$ cat config.mk
export PLATFORM = ihp-sg13g2
export DESIGN_NAME = fast_floor_q_to_bba_flat
export DESIGN_NICKNAME = d
export VERILOG_FILES = /design/src/rtl/fast_floor_q_to_bba_pkg.sv /design/src/rtl/fast_floor_q_to_bba_if.sv /design/src/rtl/fast_bconv.sv /design/src/rtl/fast_floor_q_to_bba_sub_mulmod.sv /design/src/rtl/fast_floor_q_to_bba.sv /design/src/flat_wrapper.sv
export SDC_FILE = /design/constraint.sdc
export NUM_CORES = 2
export LEC_CHECK = 0
export ABC_AREA = 1
export ABC_CLOCK_PERIOD_IN_PS = 3500
export BUFFER_PORTS_ARGS = -buffer_cell sg13g2_buf_2
export CAP_MARGIN = 20
export CORE_UTILIZATION = 45
export CTS_CLUSTER_SIZE = 6
export DETAILED_ROUTE_END_ITERATION = 7
export GPL_TIMING_DRIVEN = 0
export SKIP_CTS_REPAIR_TIMING = 1
export SYNTH_ARGS = -nofsm -noshare
export SYNTH_HDL_FRONTEND = slang
export SYNTH_SLANG_ARGS = --single-unit
$ cat constraint.sdc
create_clock -name clk -period 3.5 [get_ports clk]
set_clock_uncertainty 0.2 [all_clocks]
set_input_delay 0 -clock clk [delete_from_list [all_inputs] [get_ports clk]]
set_output_delay 0 -clock clk [all_outputs]
set_load 0.1 [all_outputs]
$ cat src/rtl/fast_floor_q_to_bba_pkg.sv
// Shared RNS basis tables, residue types and modular helpers for the q -> BBa
// scaled-floor stage of the BEHZ multiply path (toy parameter set).
package fast_floor_q_to_bba_pkg;

   localparam int RNS_PRIME_BITS = 5;
   localparam int N_SLOTS        = 4;
   localparam int q_BASIS_LEN    = 2;
   localparam int BBa_BASIS_LEN  = 2;

   typedef logic [RNS_PRIME_BITS-1:0] rns_residue_t;
   typedef rns_residue_t [q_BASIS_LEN-1:0]                  q_vec_t;
   typedef rns_residue_t [BBa_BASIS_LEN-1:0]                bba_vec_t;
   typedef q_vec_t [BBa_BASIS_LEN-1:0]                      bconv_mat_t;
   typedef rns_residue_t [N_SLOTS-1:0][q_BASIS_LEN-1:0]     q_poly_t;
   typedef rns_residue_t [N_SLOTS-1:0][BBa_BASIS_LEN-1:0]   bba_poly_t;

   typedef enum logic [1:0] {
      ST_IDLE   = 2'd0,
      ST_LAUNCH = 2'd1,
      ST_WAIT   = 2'd2,
      ST_DONE   = 2'd3
   } state_t;

   localparam rns_residue_t T_PLAIN = 5'd3;

   // Index 0 is the first prime; B primes precede the Ba prime in BBa.
   localparam q_vec_t     q_BASIS      = {5'd11, 5'd7};
   localparam bba_vec_t   BBa_BASIS    = {5'd17, 5'd13};
   localparam q_vec_t     z_MOD_q      = {5'd8, 5'd2};
   localparam bconv_mat_t y_q_TO_BBa   = {{5'd7, 5'd11}, {5'd7, 5'd11}};
   localparam bba_vec_t   qinv_MOD_BBa = {5'd2, 5'd12};

   function automatic rns_residue_t mod_reduce(
      input logic [2*RNS_PRIME_BITS-1:0] v,
      input rns_residue_t                p
   );
      return rns_residue_t'(v % {{RNS_PRIME_BITS{1'b0}}, p});
   endfunction

   function automatic rns_residue_t mul_mod(
      input rns_residue_t a,
      input rns_residue_t b,
      input rns_residue_t p
   );
      logic [2*RNS_PRIME_BITS-1:0] prod;
      prod = {{RNS_PRIME_BITS{1'b0}}, a} * {{RNS_PRIME_BITS{1'b0}}, b};
      return mod_reduce(prod, p);
   endfunction

endpackage

$ cat src/rtl/fast_floor_q_to_bba_if.sv
// Polynomial handshake bundle between the producer of tensored ciphertexts
// and the scaled-floor block.
interface fast_floor_q_to_bba_if;
   import fast_floor_q_to_bba_pkg::*;

   logic      in_valid;
   logic      in_ready;
   q_poly_t   input_q;
   bba_poly_t input_BBa;
   logic      out_valid;
   bba_poly_t output_BBa;

   modport master (
      output in_valid,
      output input_q,
      output input_BBa,
      input  in_ready,
      input  out_valid,
      input  output_BBa
   );

   modport slave (
      input  in_valid,
      input  input_q,
      input  input_BBa,
      output in_ready,
      output out_valid,
      output output_BBa
   );
endinterface

$ cat src/rtl/fast_bconv.sv
// Approximate fast base conversion: x_i = sum_j [x_j * z_j]_{p_j} * (P/p_j) mod m_i,
// two register stages (per-prime scaling, then per-output accumulation).
module fast_bconv
   import fast_floor_q_to_bba_pkg::*;
#(
   parameter int IN_LEN  = q_BASIS_LEN,
   parameter int OUT_LEN = BBa_BASIS_LEN,
   parameter logic [IN_LEN-1:0][RNS_PRIME_BITS-1:0]              IN_BASIS  = q_BASIS,
   parameter logic [OUT_LEN-1:0][RNS_PRIME_BITS-1:0]             OUT_BASIS = BBa_BASIS,
   parameter logic [IN_LEN-1:0][RNS_PRIME_BITS-1:0]              IN_Z      = z_MOD_q,
   parameter logic [OUT_LEN-1:0][IN_LEN-1:0][RNS_PRIME_BITS-1:0] Y_MAT     = y_q_TO_BBa
) (
   input  logic clk,
   input  logic reset,
   input  logic in_valid,
   input  logic [N_SLOTS-1:0][IN_LEN-1:0][RNS_PRIME_BITS-1:0]  in_data,
   output logic out_valid,
   output logic [N_SLOTS-1:0][OUT_LEN-1:0][RNS_PRIME_BITS-1:0] out_data
);

   logic [N_SLOTS-1:0][IN_LEN-1:0][RNS_PRIME_BITS-1:0]  a_r;
   logic [N_SLOTS-1:0][OUT_LEN-1:0][RNS_PRIME_BITS-1:0] acc_s;
   logic [RNS_PRIME_BITS:0]                             sum_s;
   logic                                                s1_valid_r;

   // Per-output modular accumulation; each addend is already reduced, so one conditional subtract suffices.
   always_comb begin
      acc_s = '0;
      sum_s = '0;
      for (int k = 0; k < N_SLOTS; k++) begin
         for (int i = 0; i < OUT_LEN; i++) begin
            sum_s = '0;
            for (int j = 0; j < IN_LEN; j++) begin
               sum_s = sum_s + {1'b0, mul_mod(a_r[k][j], Y_MAT[i][j], OUT_BASIS[i])};
               if (sum_s >= {1'b0, OUT_BASIS[i]}) begin
                  sum_s = sum_s - {1'b0, OUT_BASIS[i]};
               end else begin
                  sum_s = sum_s;
               end
            end
            acc_s[k][i] = sum_s[RNS_PRIME_BITS-1:0];
         end
      end
   end

   // Two-stage pipeline registers with a valid chain.
   always_ff @(posedge clk or posedge reset) begin
      if (reset) begin
         s1_valid_r <= 1'b0;
         a_r        <= '0;
         out_valid  <= 1'b0;
         out_data   <= '0;
      end else begin
         s1_valid_r <= in_valid;
         if (in_valid) begin
            for (int k = 0; k < N_SLOTS; k++) begin
               for (int j = 0; j < IN_LEN; j++) begin
                  a_r[k][j] <= mul_mod(in_data[k][j], IN_Z[j], IN_BASIS[j]);
               end
            end
         end
         out_valid <= s1_valid_r;
         if (s1_valid_r) begin
            out_data <= acc_s;
         end
      end
   end

endmodule

$ cat src/rtl/fast_floor_q_to_bba_sub_mulmod.sv
// Per-lane ((a - b) mod p) * c mod p with a, b already reduced below p.
module rns_sub_mulmod
   import fast_floor_q_to_bba_pkg::*;
#(
   parameter rns_residue_t MODULUS = 5'd13
) (
   input  rns_residue_t a,
   input  rns_residue_t b,
   input  rns_residue_t c,
   output rns_residue_t y
);

   logic signed [RNS_PRIME_BITS:0] diff_s;
   rns_residue_t                   diff_red_s;
   logic [2*RNS_PRIME_BITS-1:0]    prod_s;

   // Signed difference wraps into [0, p) before the multiply.
   always_comb begin
      diff_s = $signed({1'b0, a}) - $signed({1'b0, b});
      if (diff_s < $signed({(RNS_PRIME_BITS+1){1'b0}})) begin
         diff_red_s = rns_residue_t'(diff_s + $signed({1'b0, MODULUS}));
      end else begin
         diff_red_s = rns_residue_t'(diff_s);
      end
      prod_s = {{RNS_PRIME_BITS{1'b0}}, diff_red_s} * {{RNS_PRIME_BITS{1'b0}}, c};
      y      = mod_reduce(prod_s, MODULUS);
   end

endmodule

$ cat src/rtl/fast_floor_q_to_bba.sv
// Scaled floor y = (t*x - fastBConv(t*x mod q)) * q^-1 in basis BBa; one
// polynomial in flight, result feeds the BBa -> q fastBConvEx stage.
module fast_floor_q_to_bba
   import fast_floor_q_to_bba_pkg::*;
#(
   parameter rns_residue_t PLAIN_T = T_PLAIN
) (
   input logic                 clk,
   input logic                 reset,
   fast_floor_q_to_bba_if.slave bus
);

   state_t    state_r;
   logic      in_ready_r;
   logic      out_valid_r;
   logic      conv_valid_r;
   q_poly_t   tx_q_r;
   q_poly_t   tx_q_s;
   bba_poly_t tx_BBa_r;
   bba_poly_t tx_BBa_s;
   bba_poly_t output_BBa_r;
   bba_poly_t result_s;
   bba_poly_t conv_out_s;
   logic      conv_out_valid_s;

   assign bus.in_ready   = in_ready_r;
   assign bus.out_valid  = out_valid_r;
   assign bus.output_BBa = output_BBa_r;

   // Scale incoming residues by t in both bases.
   always_comb begin
      tx_q_s   = '0;
      tx_BBa_s = '0;
      for (int k = 0; k < N_SLOTS; k++) begin
         for (int j = 0; j < q_BASIS_LEN; j++) begin
            tx_q_s[k][j] = mul_mod(PLAIN_T, bus.input_q[k][j], q_BASIS[j]);
         end
         for (int i = 0; i < BBa_BASIS_LEN; i++) begin
            tx_BBa_s[k][i] = mul_mod(PLAIN_T, bus.input_BBa[k][i], BBa_BASIS[i]);
         end
      end
   end

   fast_bconv #(
      .IN_LEN    (q_BASIS_LEN),
      .OUT_LEN   (BBa_BASIS_LEN),
      .IN_BASIS  (q_BASIS),
      .OUT_BASIS (BBa_BASIS),
      .IN_Z      (z_MOD_q),
      .Y_MAT     (y_q_TO_BBa)
   ) u_conv (
      .clk       (clk),
      .reset     (reset),
      .in_valid  (conv_valid_r),
      .in_data   (tx_q_r),
      .out_valid (conv_out_valid_s),
      .out_data  (conv_out_s)
   );

   for (genvar k = 0; k < N_SLOTS; k++) begin : g_slot
      for (genvar i = 0; i < BBa_BASIS_LEN; i++) begin : g_prime
         rns_sub_mulmod #(
            .MODULUS (BBa_BASIS[i])
         ) u_lane (
            .a (tx_BBa_r[k][i]),
            .b (conv_out_s[k][i]),
            .c (qinv_MOD_BBa[i]),
            .y (result_s[k][i])
         );
      end
   end

   // Control FSM; conv launch is registered so the converter sees it the cycle after LAUNCH.
   always_ff @(posedge clk or posedge reset) begin
      if (reset) begin
         state_r      <= ST_IDLE;
         in_ready_r   <= 1'b1;
         out_valid_r  <= 1'b0;
         conv_valid_r <= 1'b0;
         tx_q_r       <= '0;
         tx_BBa_r     <= '0;
         output_BBa_r <= '0;
      end else begin
         case (state_r)
            ST_IDLE: begin
               out_valid_r  <= 1'b0;
               conv_valid_r <= 1'b0;
               if (bus.in_valid) begin
                  tx_q_r     <= tx_q_s;
                  tx_BBa_r   <= tx_BBa_s;
                  in_ready_r <= 1'b0;
                  state_r    <= ST_LAUNCH;
               end else begin
                  state_r    <= ST_IDLE;
               end
            end
            ST_LAUNCH: begin
               conv_valid_r <= 1'b1;
               state_r      <= ST_WAIT;
            end
            ST_WAIT: begin
               conv_valid_r <= 1'b0;
               if (conv_out_valid_s) begin
                  output_BBa_r <= result_s;
                  out_valid_r  <= 1'b1;
                  state_r      <= ST_DONE;
               end else begin
                  state_r      <= ST_WAIT;
               end
            end
            ST_DONE: begin
               out_valid_r <= 1'b0;
               in_ready_r  <= 1'b1;
               state_r     <= ST_IDLE;
            end
            default: begin
               out_valid_r  <= 1'b0;
               conv_valid_r <= 1'b0;
               in_ready_r   <= 1'b1;
               state_r      <= ST_IDLE;
            end
         endcase
      end
   end

endmodule

$ cat src/flat_wrapper.sv
// flat-port wrapper written by rule: the top's interface ports become plain ports
module fast_floor_q_to_bba_flat import fast_floor_q_to_bba_pkg::*;
#(
   parameter rns_residue_t PLAIN_T = T_PLAIN
)
  (clk, reset, bus_in_valid, bus_input_q, bus_input_BBa, bus_in_ready, bus_out_valid, bus_output_BBa);
  fast_floor_q_to_bba_if bus_i ();
  input logic clk;
  input logic reset;
  input wire logic [$bits(bus_i.in_valid)-1:0] bus_in_valid;
  input wire logic [$bits(bus_i.input_q)-1:0] bus_input_q;
  input wire logic [$bits(bus_i.input_BBa)-1:0] bus_input_BBa;
  output wire logic [$bits(bus_i.in_ready)-1:0] bus_in_ready;
  output wire logic [$bits(bus_i.out_valid)-1:0] bus_out_valid;
  output wire logic [$bits(bus_i.output_BBa)-1:0] bus_output_BBa;
  assign bus_i.in_valid = bus_in_valid;
  assign bus_i.input_q = bus_input_q;
  assign bus_i.input_BBa = bus_input_BBa;
  assign bus_in_ready = bus_i.in_ready;
  assign bus_out_valid = bus_i.out_valid;
  assign bus_output_BBa = bus_i.output_BBa;
  fast_floor_q_to_bba #(.PLAIN_T(PLAIN_T)) u_core (.clk(clk), .reset(reset), .bus(bus_i));
endmodule
# Word-level counts from Yosys, hierarchy flattened
# Index checks and enable logic that the tools add are counted.
dict set report totals {
  inputBits 83
  ff_bits 207
}
dict set report classes {
  n_eq_ne 5
  reduce_logical 10
  add_sub_neg 40
  n_lt_le_gt_ge 24
  mux 32
  div 48
  multipliers 28
}
# operator n
set ops {}
lappend ops {{multiplier 2 x 5 -> 7 bit (first input constant)} 16}
lappend ops {{remainder unit 7 x 4 -> 10 bit (second input constant)} 8}
lappend ops {{remainder unit 8 x 4 -> 10 bit (second input constant)} 8}
lappend ops {{2-to-1 mux 5 bit} 16}
lappend ops {{adder 6 x 5 -> 6 bit} 8}
lappend ops {{less-than comparator 6 x 1 -> 1 bit (second input constant)} 8}
lappend ops {{2-to-1 mux 6 bit} 8}
lappend ops {{subtractor 5 x 5 -> 6 bit} 8}
lappend ops {{adder 5 bit (second input constant)} 8}
lappend ops {{remainder unit 10 x 4 -> 10 bit (second input constant)} 4}
lappend ops {{remainder unit 6 x 3 -> 10 bit (second input constant)} 4}
lappend ops {{remainder unit 6 x 5 -> 10 bit (second input constant)} 4}
lappend ops {{remainder unit 7 x 3 -> 10 bit (second input constant)} 4}
lappend ops {{remainder unit 7 x 5 -> 10 bit (second input constant)} 4}
lappend ops {{remainder unit 8 x 5 -> 10 bit (second input constant)} 4}
lappend ops {{remainder unit 9 x 4 -> 10 bit (second input constant)} 4}
lappend ops {{remainder unit 9 x 5 -> 10 bit (second input constant)} 4}
lappend ops {{multiplier 5 x 4 -> 9 bit (second input constant)} 4}
lappend ops {{multiplier 5 x 3 -> 8 bit (second input constant)} 4}
lappend ops {{multiplier 5 x 2 -> 7 bit (second input constant)} 4}
lappend ops {{greater-or-equal comparator 6 x 4 -> 1 bit (second input constant)} 4}
lappend ops {{greater-or-equal comparator 6 x 5 -> 1 bit (second input constant)} 4}
lappend ops {{subtractor 5 x 4 -> 6 bit (second input constant)} 4}
lappend ops {{subtractor 5 x 5 -> 6 bit (second input constant)} 4}
lappend ops {{14 further kinds} 39}

# Longest topological paths before layout
dict set report depth {
  depth_word 7
  ltp_mapped 33
}

# Modules after synthesis
# A second synthesis with hierarchy kept.
dict set report unflattened {
  hier_cells 5153
  hier_area_um2 53794.0
}
# mod instances cells_each area_each_um2 seq_area_each_um2
set by_module_without_submodules {}
lappend by_module_without_submodules {fast_floor_q_to_bba 1 1310 16559.6 5339.8}
lappend by_module_without_submodules {fast_bconv 1 1087 12544.4 3233.3}
lappend by_module_without_submodules {{rns_sub_mulmod at u_core.g_slot[0].g_prime[0].u_lane ...} 4 343 3122.5 0.0}
lappend by_module_without_submodules {{rns_sub_mulmod at u_core.g_slot[0].g_prime[1].u_lane ...} 4 346 3050.0 0.0}

# Least setup slack after synthesis
# No wires, ideal clock.
dict set report synth_path {
  kind {register to register}
  start {reg u_core.u_conv.out_data[1] in the netlist's numbering}
  end {reg u_core.output_BBa_r, in the netlist u_core.bus.output_BBa[2]}
  stages_incl_launch_ff 28
  path_slack_ns 0.909
  setup_ns 0.124
  arrival_ns 2.267
  period_less_slack_ns 2.591
  required_time_ns 3.176
  cell_sequence {dfrbpq_1 -> xnor2_1 -> nand2_2 -> o21ai_1 -> nand2_2 -> nand2b_2 -> nand2_2 -> nand2_2 -> xnor2_1 -> buf_8 -> inv_4 -> nand2_2 -> nand2_1 -> xnor2_1 -> nor2b_2 -> nand3_1 -> nand2_2 -> nand2_2 -> nand3_1 -> buf_4 -> nand3_1 -> nand2_2 -> nand3_1 -> a21oi_2 -> nand3_1 -> nor2_2 -> nor2_1 -> a21oi_2}
}
dict set report synth_between {
  elab_chain_cells 5
}
# element line
set synth_rtl {}
lappend synth_rtl {{start: declaration} fast_bconv.sv:18} ;# output logic [N_SLOTS-1:0][OUT_LEN-1:0][RNS_PRIME_BITS-1:0] out_data
lappend synth_rtl {{start signal: assignment} fast_bconv.sv:64} ;# out_data <= acc_s;
lappend synth_rtl {{subtractor 5 x 5 -> 6 bit *} fast_floor_q_to_bba_sub_mulmod.sv:19} ;# diff_s = $signed({1'b0, a}) - $signed({1'b0, b});
lappend synth_rtl {{adder 5 bit or less-than comparator 6 x 1 -> 1 bit (tied branches)} {fast_floor_q_to_bba_sub_mulmod.sv:21, fast_floor_q_to_bba_sub_mulmod.sv:20}}
lappend synth_rtl {{2-to-1 mux 5 bit *} fast_floor_q_to_bba_sub_mulmod.sv:20} ;# if (diff_s < $signed({(RNS_PRIME_BITS+1){1'b0}})) begin
lappend synth_rtl {{multiplier 5 x 2 -> 7 bit *} fast_floor_q_to_bba_sub_mulmod.sv:25} ;# prod_s = {{RNS_PRIME_BITS{1'b0}}, diff_red_s} * {{RNS_PRIME_BITS{1'b0}}, c};
lappend synth_rtl {{remainder unit 10 x 4 -> 10 bit *} fast_floor_q_to_bba_pkg.sv:37} ;# return rns_residue_t'(v % {{RNS_PRIME_BITS{1'b0}}, p});
lappend synth_rtl {{end signal: assignment} fast_floor_q_to_bba.sv:104} ;# output_BBa_r <= result_s;
lappend synth_rtl {{end: declaration} fast_floor_q_to_bba.sv:21} ;# bba_poly_t output_BBa_r;
# Mark *: on every way between the ends. The rest lies on a longest branch, timed or not.
# A chain may end at the register's enable or synchronous reset.

# Worst setup path in the final report
# Ends and elaborated chain as after synthesis.

==> flow_summary.ini <==
[routing]
dr.pass1.iters = 5
ant_nets = 0
drt_iter0_drc = 954
drt-total-wl_mm = 65.1
wl_per_cell_um = 20.5
drc = 0
vias = 18500
viasPerCell = 5.82

[sta]
setup_viol = 0
fmax_mhz = 334
final-max-slew-violation-count = 0
hold_viol = 4
rsz0062_at_grt = false
fin_crit_ps = 2990
worst_slew_pin_slew_ps = 391
drv_fanout = 1
slew_headroom_pct = 84.4
period_share_pct = 85.4
setup_ws_ps = 510
hold_slack_ps = -14.1

[synth]
seq_area_frac_synth_pct = 25.7
synthesis.area_mm2 = 0.0326
synth_area_per_cell_um2 = 11.2
synth_cell_types = 35
yosys_warnings = 1
synth_cells = 2905
ys_seq_elements = 171

[clock_network]
clockBufferDepth = 3
htree_levels = 5
clock-root-buffer = buf_8
clkTransAtPathRegs_ps = 30
clock_latency_ps = 370
cts_buffers = 49
cts_tree = built
clock-sinks = 171

[global_route]
grt_pass1_vias = 17700
grt-ovfl-total = 0
grt_max_degree = 17
grt_use_total_pct = 8.86
grt_pass1_wl_mm = 103
antenna_found_initial = 0

[setup_path]
crit_required_ps = 3550
crit_type = reg -> reg
worstPathArrival_ps = 3040
cp-start-kind = flop
cp-end-kind = flop
critPathMaxFanout = 5

[place]
gp_congestion = 0.485
numPortBuffers = 86
dp_cells = 3066
hpwl_mm = 53.1
pre_cts_ws_ps = 548

[min_path]
hp-class = in -> reg

[floorplanning]
num_rows = 70
initial_core_util_pct = 45.8
ios = 125
die-area_mm2 = 0.0925
die_y_um = 304
num_tap_cells = 0
core-area_mm2 = 0.0711
die_w_um = 304

[finish]
layout_commonest_cell = nand2_1
fin_util_pct = 51.0
antennaDiodeCount = 0
stdcell_count = 3177
final_nets = 3251
final_cell_mix = 523 x nand2_1, 412 x inv_1, 267 x nor2_1, 242 x o21ai_1, 211 x xnor2_1
area.sequential_mm2 = 0.00838
multi_input_area_mm2 = 0.0208
layout-drive-gt1-share_pct = 8.18
num-fill-cells = 4288
area_growth_pct = 11.4

[run_status]
status = finished with violations
violations = negative hold slack, max-fanout violations

[flow_run]
maxCapViolations = 0
per-stage QoR:
stage | TNS [ps] | hold slack [ps] | area (um^2)
floorplan | 0 | -88.0 | 32600
global placement | -177840 | -5.54 | 33400
detailed placement | 0 | -5.27 | 33900
CTS | 0 | -390 | 35500
global route | 0 | 3.04 | 36300
finish | 0 | -14.1 | 36300
cell usage after synthesis (all sizes together):
library cell	instances	area (um^2)
a22oi	57	618
or4	1	14.5
nor2b	60	559
nand2b	99	920
xnor2	211	3060
buf	127	1090
o21ai	242	2200
or2	5	45.4
nand2	584	4460
nor4	2	21.8
nor2	276	2040
nor3	44	399
nand3b	20	254
a21oi	210	1930
and2	35	318
and3	1	12.7
nand3	168	1520
a221oi	3	43.5
a21o	36	457
mux2	2	36.3
dfrbpq	171	8380
xor2	121	1760
inv	416	2300
nand4	13	142
tielo	1	7.26
kinds of logic after synthesis:
family                 after synthesis  share of synthesized area [%]
AO/OA/AOI/OAI                      548                           16.1
XOR/XNOR                           332                           14.8
buffers and inverters              543                           10.4
flip-flops                         171                           25.7
multiplexers                         2                          0.111
other                                1                         0.0223
AND/OR/NAND/NOR                   1308                           32.9
worst max-delay path, stage by stage, from the launching register on:
cell      delay [ps]
dfrbpq_1         220
xnor2_1          170
nand2_2           70
o21ai_1           80
xor2_1           130
inv_1             50
nand4_1          220
nand2_2          100
nand2_1           90
or2_1            120
a21oi_1          110
nand3_1          180
nand2_2           90
nand2_2           70
nand3_1           60
buf_4            100
nand3_1          160
nand2_2          100
nand3_1          130
a21oi_2          120
nand3_1          130
nor2_2            80
nor2_1            50
a21oi_2           70
layout make-up:
type | instances | area share (%)
Multi-Input combinational cell | 2190 | 57.3
Timing Repair Buffer | 209 | 5.88
Clock inverter | 11 | 0.165
Sequential cell | 171 | 23.1
Clock buffer | 49 | 4.14
Inverter | 416 | 6.33
Tie cell | 4 | 0.0800
Buffer | 127 | 3.01
layer usage:
| metal | vias up | routed length [um] | global-route usage, % |
|---|---|---|---|
| Metal5 | - | 3 | 0 |
| Metal4 | 2 | 2590 | 0.0872 |
| Metal3 | 420 | 26900 | 13.9 |
| Metal2 | 8229 | 35600 | 22.3 |
| Metal1 | 9852 | - | - |
sequential cells by signal, summed over array words and instances, names as in the netlist, 2 cells and up:
signal	flops
u_core.bus.output_BBa	36
u_core.state_r	2
u_core.tx_BBa_r	36
u_core.tx_q_r	28
u_core.u_conv.a_r	28
u_core.u_conv.out_data	36
final timing paths:
check	depth (start not counted)	slack (ps)	to	from
min in group asynchronous	4	40	u_core.u_conv.out_data[3]	reset
max in group asynchronous	8	2130	u_core.bus.output_BBa[36]	reset
worst max register to register	23	510	u_core.bus.output_BBa[2]	u_core.u_conv.out_data[1]
worst min-delay path	6	-10	u_core.tx_BBa_r[27]	bus_input_BBa[29]
worst max-delay path	23	510	u_core.bus.output_BBa[2]	u_core.u_conv.out_data[1]
worst min register to register	0	0	u_core.u_conv.out_valid	u_core.u_conv.s1_valid_r
Power is left out: the tool's default activity adds up to more than one toggle a clock period on the data nets, which glitch-free logic cannot reach.
